**src/rtl/dvi_in_channel_align.sv**
```systemverilog
// Inter-channel deskew for the three DVI input channels: measures skew on the
// blanking-to-active edge and re-times each channel through a tap-selected delay line.

module dvi_in_channel_align_lane #(
  parameter int MAX_SKEW = 3,
  parameter int DW       = 2
) (
  input  logic          pclk1x,
  input  logic          rst_ps,
  input  logic [10:0]   sym_in,   // {de, ctrl[1:0], data[7:0]}
  input  logic [DW-1:0] delay,
  output logic          tap_de,
  output logic [9:0]    sym_q     // registered {ctrl, data} from the selected tap
);
  logic [10:0] sr [1:MAX_SKEW];
  logic [10:0] tap;

  always_ff @(posedge pclk1x) begin
    sr[1] <= sym_in;
    for (int k = 2; k <= MAX_SKEW; k++) sr[k] <= sr[k-1];
  end

  // tap 0 is the live input, tap k is k cycles old
  always_comb begin
    tap = sym_in;
    for (int k = 1; k <= MAX_SKEW; k++)
      if (delay == DW'(k)) tap = sr[k];
  end

  assign tap_de = tap[10];

  always_ff @(posedge pclk1x) begin
    if (rst_ps) sym_q <= '0;
    else        sym_q <= tap[9:0];
  end
endmodule

module dvi_in_channel_align #(
  parameter  int MAX_SKEW = 3,
  localparam int DW       = $clog2(MAX_SKEW+1)
) (
  input  logic          pclk1x,
  input  logic          rst_ps,
  input  logic [2:0]    in_valid,
  input  logic [2:0]    in_de,
  input  logic [23:0]   in_data,
  input  logic [5:0]    in_ctrl,
  output logic [23:0]   out_data,
  output logic [5:0]    out_ctrl,
  output logic          out_de,
  output logic          aligned,
  output logic [3*DW-1:0] delay_o,
  output logic [7:0]    fail_count
);
  localparam logic [1:0] S_SEARCH = 2'd0;
  localparam logic [1:0] S_WINDOW = 2'd1;
  localparam logic [1:0] S_LOCKED = 2'd2;

  logic [1:0]            state, state_n;
  logic [2:0]            de_prev, rise, rec, rec_n;
  logic [2:0]            ade, ade_prev, arise;
  logic [2:0][DW-1:0]    t_q, t_n, delay_q, delay_n;
  logic [DW-1:0]         cnt, cnt_n, cnt_inc, tmax;
  logic                  fail;
  logic [2:0][9:0]       sym_q;

  genvar c;
  generate
    for (c = 0; c < 3; c++) begin : g_lane
      dvi_in_channel_align_lane #(.MAX_SKEW(MAX_SKEW), .DW(DW)) u_lane (
        .pclk1x (pclk1x),
        .rst_ps (rst_ps),
        .sym_in ({in_de[c], in_ctrl[2*c+:2], in_data[8*c+:8]}),
        .delay  (delay_q[c]),
        .tap_de (ade[c]),
        .sym_q  (sym_q[c])
      );
      assign out_data[8*c+:8] = sym_q[c][7:0];
      assign out_ctrl[2*c+:2] = sym_q[c][9:8];
    end
  endgenerate

  assign rise    = in_de & ~de_prev & in_valid;
  assign arise   = ade & ~ade_prev;
  assign cnt_inc = cnt + DW'(1);
  assign aligned = (state == S_LOCKED);
  assign delay_o = delay_q;

  always_comb begin
    state_n = state;
    rec_n   = rec;
    t_n     = t_q;
    cnt_n   = cnt;
    delay_n = delay_q;
    fail    = 1'b0;
    tmax    = '0;
    case (state)
      S_SEARCH: begin
        if (|rise) begin
          state_n = S_WINDOW;
          cnt_n   = '0;
          rec_n   = rise;
          t_n     = '0;
        end
      end
      S_WINDOW: begin
        cnt_n = cnt_inc;
        for (int i = 0; i < 3; i++)
          if (rise[i] && !rec[i]) begin
            rec_n[i] = 1'b1;
            t_n[i]   = cnt_inc;
          end
        for (int i = 0; i < 3; i++)
          if (t_n[i] > tmax) tmax = t_n[i];
        // an invalid symbol outranks a completed measurement
        if (!(&in_valid)) begin
          fail = 1'b1;
        end else if (&rec_n) begin
          for (int i = 0; i < 3; i++) delay_n[i] = tmax - t_n[i];
          state_n = S_LOCKED;
        end else if (cnt_inc == DW'(MAX_SKEW)) begin
          fail = 1'b1;
        end
        if (fail) state_n = S_SEARCH;
      end
      S_LOCKED: begin
        if ((|arise) && !(&arise)) begin
          fail    = 1'b1;
          state_n = S_SEARCH;
        end
      end
      default: state_n = S_SEARCH;
    endcase
  end

  always_ff @(posedge pclk1x) begin
    if (rst_ps) begin
      state      <= S_SEARCH;
      cnt        <= '0;
      rec        <= '0;
      t_q        <= '0;
      delay_q    <= '0;
      de_prev    <= '0;
      ade_prev   <= '0;
      out_de     <= 1'b0;
      fail_count <= '0;
    end else begin
      state    <= state_n;
      cnt      <= cnt_n;
      rec      <= rec_n;
      t_q      <= t_n;
      delay_q  <= delay_n;
      de_prev  <= in_de;
      ade_prev <= ade;
      out_de   <= ade[0];
      if (fail && fail_count != 8'hFF) fail_count <= fail_count + 8'd1;
    end
  end
endmodule

```
**config.mk**
```make
export PLATFORM = ihp-sg13g2
export DESIGN_NAME = dvi_in_channel_align
export DESIGN_NICKNAME = d
export VERILOG_FILES = /design/src/rtl/dvi_in_channel_align.sv
export SDC_FILE = /design/constraint.sdc
export NUM_CORES = 1
export LEC_CHECK = 0
export BUFFER_PORTS_ARGS = -buffer_cell sg13g2_buf_2
export CAP_MARGIN = 40
export CORE_MARGIN = 20
export CORE_UTILIZATION = 56
export CTS_CLUSTER_DIAMETER = 30
export DETAILED_ROUTE_END_ITERATION = 16
export GPL_ROUTABILITY_DRIVEN = 1
export PLACE_DENSITY = 0.92
export SYNTH_ARGS = -nofsm -noshare
export SYNTH_HDL_FRONTEND = slang
export SYNTH_SLANG_ARGS = --single-unit
export TNS_END_PERCENT = 5
```
**constraint.sdc**
```tcl
create_clock -name pclk1x -period 2.3 [get_ports pclk1x]
set_input_delay 0.69 -clock pclk1x [delete_from_list [all_inputs] [get_ports pclk1x]]
set_output_delay 0.69 -clock pclk1x [all_outputs]
set_load 0.01 [all_outputs]
```
* Yosys cells after proc, flatten, opt, wreduce, memory -nomap -nowiden *
Memory sizes are Yosys's and may differ from the RTL's.
Cells that the tools add are included.

operators by class
  add/sub/neg operators = 5
  order comparisons = 3
  equality and inequality tests = 17
  mux-type cells = 45
  bitwise logic cells = 5
  reduce and logical (&&, ||, !) cells = 19

operators with widths
  kind                   number
  $mux W11               9
  $mux W2                18
  $eq A2 B2 Y1 const B   8
  $pmux W6 S2            1
  $mux W1                11
  $and A3 B3 Y3          3
  $reduce_and A3 Y1      3
  $add A8 B1 Y8 const B  1
  $eq A2 B1 Y1 const B   4
  $ne A8 B8 Y1 const B   1
  $reduce_and A7 Y1      1
  $mux W6                1
  $ne A3 B3 Y1 const B   2
  $not A3 Y3             2
  $pmux W2 S3            1
  $pmux W3 S2            1
  $reduce_or A3 Y1       2
  $sub A2 B2 Y2          3
  $logic_and A1 B1 Y1    5
  $gt A2 B2 Y1           2
  $logic_not A1 Y1       4
  $pmux W2 S2            1
  $reduce_and A4 Y1      1
  $mux W3                1
  other kinds (8)        8

storage, ports and cells
  register bits after elaboration = 64
  bits in writable memories = 99
  input bits = 38
  output and inout bits = 46
  word-level logic and storage cells = 113
  memories = 3

memory list
  name                 words  width  read ports  clocked after memory_dff  wr ports  RTL line  text
  g_lane[0].u_lane.sr  3      11     3           0                         3         15        logic [10:0] sr [1:MAX_SKEW];
  g_lane[1].u_lane.sr  3      11     3           0                         3         15
  g_lane[2].u_lane.sr  3      11     3           0                         3         15

* Depth between registers and ports, before layout *
Gate-level depths: netlist of run 1.

  word-level depth = 16
  depth in mapped cells = 9
  depth with buffers taken out = 7

* Modules after synthesis *
Synthesis of run 1 repeated with hierarchy kept, for this count alone.

unflattened totals
  cells, all modules = 434
  area total of the unflattened synthesis = 11562.8 um^2

modules (own cells, without submodules)
  module                     instances  cells each  area an instance (um^2)  seq. area each (um^2)
  dvi_in_channel_align_lane  3          68          2685.3                   2106.5
  dvi_in_channel_align       1          230         3506.9                   1616.6

* Worst setup path after synthesis of run 1 *
No wires, ideal clock.

  path kind = in2reg
  start point = in in_de[1]
  end point = reg fail_count[5]
  library setup time = 122 ps
  arrival = 1719 ps
  required time = 2178 ps
  path slack = 459 ps
  stages = 7
  buffers on the path = 0
  path through = mux4_1 > nor2b_1 > mux2_1 > o21ai_1 > nand2_2 > nor3_2 > mux2_1

on the way
  cells in the longest elaborated chain, start to end = 11
  elaborated cells between the ends (all ways) = 20
  classes of those cells = 10 x mux; 3 x bitwise; 7 x reduce/logical

RTL lines
  what                         RTL line  text
  from (decl)                  45        input logic [2:0] in_de,
  $and A3 B3 Y3 (2 in series)  83        assign rise = in_de & ~de_prev & in_valid;
  $logic_and A1 B1 Y1          109       if (rise[i] && !rec[i]) begin
  $mux W1                      109
  $mux W1                      97        case (state)
  $reduce_and A3 Y1            118       end else if (&rec_n) begin
  $mux W1                      118
  $mux W1                      116       if (!(&in_valid)) begin
  $mux W1                      97
  $pmux W1 S2 (*)              97
  $logic_and A1 B1 Y1 (*)      156       if (fail && fail_count != 8'hFF) fail_count <= fail_count + 8'd1;
  to (signal assigned)         156
  to (decl)                    53        output logic [7:0] fail_count

Every way passes the cells marked *; elsewhere a longest branch is shown, timed or not. The select of a mux whose other input is x is not followed.
A chain may end at the register's enable or synchronous reset.

* Worst setup path in the final report of run 1 *
  start point = in in_de[0]
  end point = reg delay_q, in the netlist delay_o[2]

on the way
  cells in the longest elaborated chain, start to end = 15
  elaborated cells between the ends (all ways) = 18
  classes of those cells = 1 x add/sub; 3 x order compare; 10 x mux; 2 x bitwise; 2 x reduce/logical

RTL lines
  what                             RTL line  text
  $and A3 B3 Y3 (*) (2 in series)  83
  $logic_and A1 B1 Y1 (*)          109
  $mux W2                          109
  $mux W2                          97
  $gt A2 B1 Y1                     114       if (t_n[i] > tmax) tmax = t_n[i];
  $mux W2                          114
  $mux W2                          97
  $gt A2 B2 Y1                     114
  $mux W2                          114
  $mux W2                          97
  $gt A2 B2 Y1                     114
  $mux W2                          114
  $mux W2                          97
  $sub A2 B2 Y2                    119       for (int i = 0; i < 3; i++) delay_n[i] = tmax - t_n[i];
  to (signal assigned)             152       delay_q <= delay_n;
  to (decl)                        62        logic [2:0][DW-1:0] t_q, t_n, delay_q, delay_n;

Marked as above.

==> flow_metrics.py, run 1 <==
metrics = {
    "run_status": {
        "status": "complete, but fails checks",
        "violations": "max-fanout violations",
    },
    "timing": {
        "whs_ns": 0.202,
        "finalSetupViolCount": 0,
        "hold_viol": 0,
        "skew_ns": 0.00827,
        "rsz0062_at_grt": "false",
        "maxSlewHeadroom": 0.839,
        "setup_slack_ns": 0.484,
        "max_freq_mhz": 551,
        "min_period_ns": 1.82,
        "worst_pin_slew_ns": 0.403,
        "fanout_violations": 1,
        "min_period_over_period": 0.790,
        "tns_ns": 0,
        "finalMaxSlewViolations": 0,
    },
    "synth": {
        "yosys.area_share.simple": 0.102,
        "yosys-mux-area-fraction": 0.113,
        "synth_top_cell_area_share": 0.691,
        "syn_area_um2": 11500,
        "synth_comb_area_leader": "multiplexers",
        "synth-main-ff-cell": "dfrbpq_1",
        "synth.most_common_cell": "dfrbpq_1",
        "synth_xor_area_frac": 0.00505,
        "synth_cells": 450,
        "synth.yosys.seq_area_share": 0.691,
        "synth_common_cells": "162 x dfrbpq_1, 37 x and2_1, 33 x mux4_1",
        "synth.largest_area_cell": "dfrbpq_1",
        "ys_ff_latch": 162,
        "synthTopCellsByArea": "dfrbpq_1 69%, mux4_1 11%, and2_1 2.9%, a21oi_1 2.1%, o21ai_1 2.0%",
        "synth_compound_area_frac": 0.0633,
        "ys_warn_count": 4,
        "synth.distinct_cells": 30,
        "postSynthAreaPerCell_um2": 25.5,
    },
    "final_layout": {
        "drive_gt1_frac": 0.182,
        "antenna_cells": 0,
        "final_nets": 775,
        "layout-area-overhead-vs-synth_pct": 29.3,
    },
    "floorplanning": {
        "tap_cells": 0,
        "die_height_um": 183,
        "die_w_um": 183,
        "coreArea_um2": 20000,
        "die_area_um2": 33600,
        "ios": 84,
        "initial_core_util": 0.574,
        "core.rowCount": 37,
    },
    "detailed_routing": {
        "routed_via_density": 5.70,
        "wl_um": 20000,
        "wl_metal3_um": 7580,
        "wl_metal4_um": 709,
        "drcViolationCount": 0,
        "drtAntennaViolNets": 0,
        "num_vias": 4203,
        "drt_iter0_drc": 182,
        "metal2Wirelength_um": 11700,
        "drt_pass1_iterations": 4,
        "avgRoutedWirePerCell_um": 27.2,
    },
    "critical_path": {
        "critPathLaunchType": "primary input",
        "crit_path_end_kind": "flip-flop",
        "crit_type": "primary input to flip-flop",
        "r2r_cells": 7,
        "r2r-end": "fail_count[5]$_SDFFE_PP0P_",
        "cp_max_fo": 8,
        "cp.arrival_ns": 2.06,
        "worstPathRequired_ns": 2.54,
        "r2r-start": "delay_o[2]$_SDFFE_PP0P_",
        "rrSetupSlack_ns": 0.67,
    },
    "place": {
        "gp_congestion": 0.546,
        "io_buffers": 83,
        "pre_cts_ws_ns": 0.223,
        "dp_hpwl_um": 14500,
    },
    "global_routing": {
        "grt_usage": 0.0824,
        "grt_pass1_wl_um": 31300,
        "antenna_found_initial": 0,
        "grt_pass1_vias": 4451,
        "grt_max_degree": 17,
        "gr-total-overflow": 0,
    },
    "clocking": {
        "cts.sinks": 162,
        "clk_pin_slew_ns": 0.03,
        "cts_tree": "done",
        "insertion_delay_ns": 0.37,
        "numCtsBuffers": 49,
        "cts-resized-gates": 0,
        "htree_num_levels": 5,
        "cts_setup_buffers": 0,
        "cts_root_buf": "buf_8",
        "clockBufferDepth": 3,
        "ctsHoldBuffers": 0,
    },
    "power": {
        "total_power_mw": 7.15,
        "p_sw_frac": 0.154,
        "comb_power_share": 0.034,
        "p_int_mw": 6.05,
        "power.leakage_nw": 448,
        "p_per_area_nw_per_um2": 481,
        "peakVddDrop_mv": 4.86,
        "p_clk_frac": 0.416,
        "p_sw_mw": 1.10,
        "seq_power_share": 0.550,
    },
    "min_path": {
        "hold_path_class": "flip-flop to flip-flop",
        "hp-start": "g_lane[2].u_lane.sr[0][21]$_DFF_P_",
        "whs_endpoint": "g_lane[2].u_lane.sr[0][32]$_DFF_P_",
        "min_path_cells": 0,
    },
    "run": {
        "cap_violations": 0,
    },
}
-- flip-flops by register name, summed over array words and instances (netlist names) --
signal,count
ade_prev,3
cnt,2
de_prev,3
delay_o,6
fail_count,8
g_lane.u_lane.sr,99
g_lane.u_lane.sym_q,30
rec,3
state,2
t_q,6
-- routing by layer --
layer   global-route usage  share of wire  vias to the layer above
Metal1                   -              -                     2161
Metal2               0.232           0.59                     1901
Metal3               0.112           0.38                      138
Metal4            0.000538          0.035                        3
Metal5                   0        0.00095                        -
-- cell usage in the layout, fill, tap and decap left out, types with 2 or more instances in the layout --
cell      instances
or3_1             5
nand2b_1          9
nor2_1           27
buf_16           16
nand2_1          13
mux4_1           33
nor3_1            4
nand3b_1          5
a21o_1            5
nand4_1           2
o21ai_1          25
inv_1            19
nor2b_1          14
mux2_1            2
xnor2_1           3
buf_2            83
buf_1            20
buf_8            33
dfrbpq_1        162
and2_1           37
tiehi           162
a221oi_1          5
nand3_1           8
a21oi_1          27
a22oi_1          11
-- cell type report --
class                   instances  area (um^2)
clock buffers                  49         1500
clock inverters                 2         10.9
tie cells                     162         1180
multi-input cells             242         3250
repair buffers                103          898
inverters                      17         92.5
fillers                       739         5140
flip-flops and latches        162         7940
-- power by group through the flow --
stage | sequential, mW | clock [mW] | combinational (mW)
floorplan | 3.94 | 0 | 0.146
global placement | 3.94 | 0 | 0.223
detailed placement | 3.95 | 0 | 0.232
CTS | 3.93 | 3.00 | 0.235
global route | 3.94 | 3.14 | 0.270
finish | 3.93 | 2.98 | 0.244
-- how the worst max path moves through the flow --
| stage | endpoint | slack [ns] | cells past startpoint | start |
|---|---|---|---|---|
| after global placement | delay_o[4]$_SDFFE_PP0P_ | 0.31 | 8 | in_de[0] |
| after global routing | delay_o[2]$_SDFFE_PP0P_ | 0.39 | 8 | in_de[0] |
| after detailed placement | delay_o[2]$_SDFFE_PP0P_ | 0.22 | 8 | in_de[0] |
| after CTS | delay_o[2]$_SDFFE_PP0P_ | 0.51 | 8 | in_de[0] |
| final | delay_o[2]$_SDFFE_PP0P_ | 0.48 | 8 | in_de[0] |
| after floorplan | fail_count[5]$_SDFFE_PP0P_ | 0.46 | 7 | in_de[1] |
-- cells by family after synthesis --
logic type	Yosys count
flip-flops	162
AND/OR/NAND/NOR	130
AO/OA/AOI/OAI	73
buffers and inverters	45
multiplexers	35
XOR/XNOR	4
other	1
-- stage by stage --
step           cells  utilization  cell area, um^2
6_report         737        0.743            14900
5_1_grt          737        0.743            14900
4_1_cts          737        0.743            14900
3_5_place_dp     686        0.667            13300
3_3_place_gp     686        0.667            13300
2_1_floorplan    611            -            12700
-- critical path, stage by stage --
cell and delay, ns:
buf_2 0.07, nand3b_1 0.27, o21ai_1 0.23, nand2b_1 0.26, a221oi_1 0.21, nand3_1 0.13
xnor2_1 0.12, a21oi_1 0.08
Power figures use the tool's default switching activity.
==> run 2: changes to the inputs <==
--- a/config.mk
+++ b/config.mk
@@ -8,11 +8,11 @@
 export BUFFER_PORTS_ARGS = -buffer_cell sg13g2_buf_2
 export CAP_MARGIN = 40
 export CORE_MARGIN = 20
-export CORE_UTILIZATION = 56
+export CORE_UTILIZATION = 51
 export CTS_CLUSTER_DIAMETER = 30
 export DETAILED_ROUTE_END_ITERATION = 16
 export GPL_ROUTABILITY_DRIVEN = 1
-export PLACE_DENSITY = 0.92
+export PLACE_DENSITY = 0.89
 export SYNTH_ARGS = -nofsm -noshare
 export SYNTH_HDL_FRONTEND = slang
 export SYNTH_SLANG_ARGS = --single-unit
==> constraint.sdc (replaced) <==
create_clock -name pclk1x -period 1.5 [get_ports pclk1x]
set_input_delay 0.45 -clock pclk1x [delete_from_list [all_inputs] [get_ports pclk1x]]
set_output_delay 0.45 -clock pclk1x [all_outputs]
set_load 0.01 [all_outputs]
==> flow_metrics.py, run 2 (synthesis gave the netlist of run 1 again) <==
metrics = {
    "clocking": {
        "cts_root_buf": "buf_8",
        "htree_num_levels": 5,
        "cts_tree": "done",
        "clk_pin_slew_ns": 0.03,
        "insertion_delay_ns": 0.37,
        "numCtsBuffers": 49,
        "clockBufferDepth": 3,
        "cts.sinks": 162,
    },
    "detailed_routing": {
        "routed_via_density": 5.42,
        "drtAntennaViolNets": 0,
        "drt_pass1_iterations": 4,
        "avgRoutedWirePerCell_um": 25.4,
        "num_vias": 4354,
        "drcViolationCount": 0,
        "drt_iter0_drc": 179,
        "wl_um": 20400,
    },
    "floorplanning": {
        "initial_core_util": 0.521,
        "coreArea_um2": 22100,
        "tap_cells": 0,
        "die_area_um2": 36100,
        "die_height_um": 190,
        "ios": 84,
        "core.rowCount": 39,
        "die_w_um": 190,
    },
    "global_routing": {
        "grt_max_degree": 17,
        "grt_usage": 0.0773,
        "antenna_found_initial": 0,
        "gr-total-overflow": 0,
        "grt_pass1_vias": 4545,
        "grt_pass1_wl_um": 31900,
    },
    "timing": {
        "whs_ns": 0.175,
        "max_freq_mhz": 701,
        "hold_viol": 0,
        "min_period_over_period": 0.951,
        "finalSetupViolCount": 0,
        "finalMaxSlewViolations": 0,
        "rsz0062_at_grt": "true",
        "skew_ns": 0.00661,
        "maxSlewHeadroom": 0.877,
        "worst_pin_slew_ns": 0.307,
        "fanout_violations": 1,
        "setup_slack_ns": 0.0732,
        "min_period_ns": 1.43,
    },
    "min_path": {
        "hold_path_class": "primary input to flip-flop",
        "whs_endpoint": "g_lane[1].u_lane.sr[0][20]$_DFF_P_",
        "min_path_cells": 1,
        "hp-start": "in_ctrl[3]",
    },
    "critical_path": {
        "crit_path_end_kind": "primary output",
        "rrSetupSlack_ns": 0.08,
        "worstPathRequired_ns": 1.05,
        "r2r_cells": 9,
        "critPathLaunchType": "flip-flop",
        "crit_type": "flip-flop to primary output",
        "r2r-start": "delay_o[2]$_SDFFE_PP0P_",
        "r2r-end": "fail_count[5]$_SDFFE_PP0P_",
        "crit_buf_inv": 2,
        "cpMaxStageDelayCell": "buf_1",
        "path_cells": "buf_1 -> buf_2",
        "cp.arrival_ns": 0.98,
        "cp_max_fo": 7,
        "cp_slowest_stage_delay_ns": 0.25,
        "cp_top_family": "buffers and inverters",
    },
    "power": {
        "p_per_area_nw_per_um2": 712,
        "power.leakage_nw": 537,
        "peakVddDrop_mv": 9.01,
        "total_power_mw": 11.0,
    },
    "final_layout": {
        "final_cell_mix": "162 x tiehi, 159 x dfrbpq_1, 91 x buf_2, 70 x buf_1",
        "antenna_cells": 0,
        "n_fill_cell": 934,
        "final_common_cell": "tiehi",
        "layout-area-overhead-vs-synth_pct": 34.6,
        "drive_gt1_frac": 0.193,
        "top_regs": "g_lane.u_lane.sr (99), g_lane.u_lane.sym_q (30), fail_count (8)",
        "final_cells": 803,
        "final_nets": 841,
        "largest-register": "g_lane.u_lane.sr",
        "largest_register_ffs": 99,
        "utilization": 0.700,
    },
    "run_status": {
        "status": "complete, but fails checks",
        "violations": "max-fanout violations",
    },
    "place": {
        "gp_congestion": 0.509,
        "pre_cts_ws_ns": -0.275,
        "dp.cells": 748,
        "dp_hpwl_um": 15600,
        "io_buffers": 83,
    },
    "run": {
        "cap_violations": 0,
    },
}
## run 2: changes by cell type in the layout (fill, tap and decap cells not counted), moves of 3 or more
cell | before | now
buf_8 | 33 | 37
buf_2 | 83 | 91
dfrbpq_1 | 162 | 159
buf_4 | 0 | 4
dfrbpq_2 | 0 | 3
buf_1 | 20 | 70
## run 2: how the worst max path moves through the flow
stage,startpoint,to,cells after the start
2_1_floorplan,in_de[1],fail_count[5]$_SDFFE_PP0P_,7
3_3_place_gp,in_de[1],fail_count[2]$_SDFFE_PP0P_,10
3_5_place_dp,in_de[1],fail_count[2]$_SDFFE_PP0P_,10
4_1_cts,delay_o[2]$_SDFFE_PP0P_,fail_count[2]$_SDFFE_PP0P_,9
5_1_grt,delay_o[2]$_SDFFE_PP0P_,fail_count[5]$_SDFFE_PP0P_,9
6_report,delay_o[3]$_SDFFE_PP0P_,delay_o[3],2
## run 2: what timing repair did
item / 4_1_cts / 5_1_grt
pin swaps: 0 / 1
gates resized for setup: 5 / 6
setup endpoints to repair: 3 / 7
setup buffers: 0 / 4
hold buffers: 0 / 0
## run 2: per-layer routing
metal	track usage	vias to the layer above	wire length (um)
Metal1	-	2300	-
Metal2	0.215	1933	12000
Metal3	0.107	119	7690
Metal4	0	2	647
Metal5	0	-	1
## run 2: report_power, final
| part | internal (mW) | switching [mW] |
|---|---|---|
| sequential | 5.96 | 0.0574 |
| clock | 3.16 | 1.40 |
| combinational | 0.191 | 0.233 |
## run 2: metrics by stage
step | instance area, um^2 | TNS (ns)
finish | 15500 | 0
global route | 15500 | 0
floorplan | 12700 | -0.263
global placement | 13900 | -2.23
CTS | 15400 | 0
detailed placement | 13900 | -3.10
## run 2: cell type report
class                   instances  area (um^2)  area share
clock buffers                  49         1500      0.0973
clock inverters                 2         10.9    0.000704
inverters                      17         92.5     0.00598
multi-input cells             242         3250       0.210
flip-flops and latches        162         7940       0.514
tie cells                     162         1180      0.0760
repair buffers                169         1490      0.0961
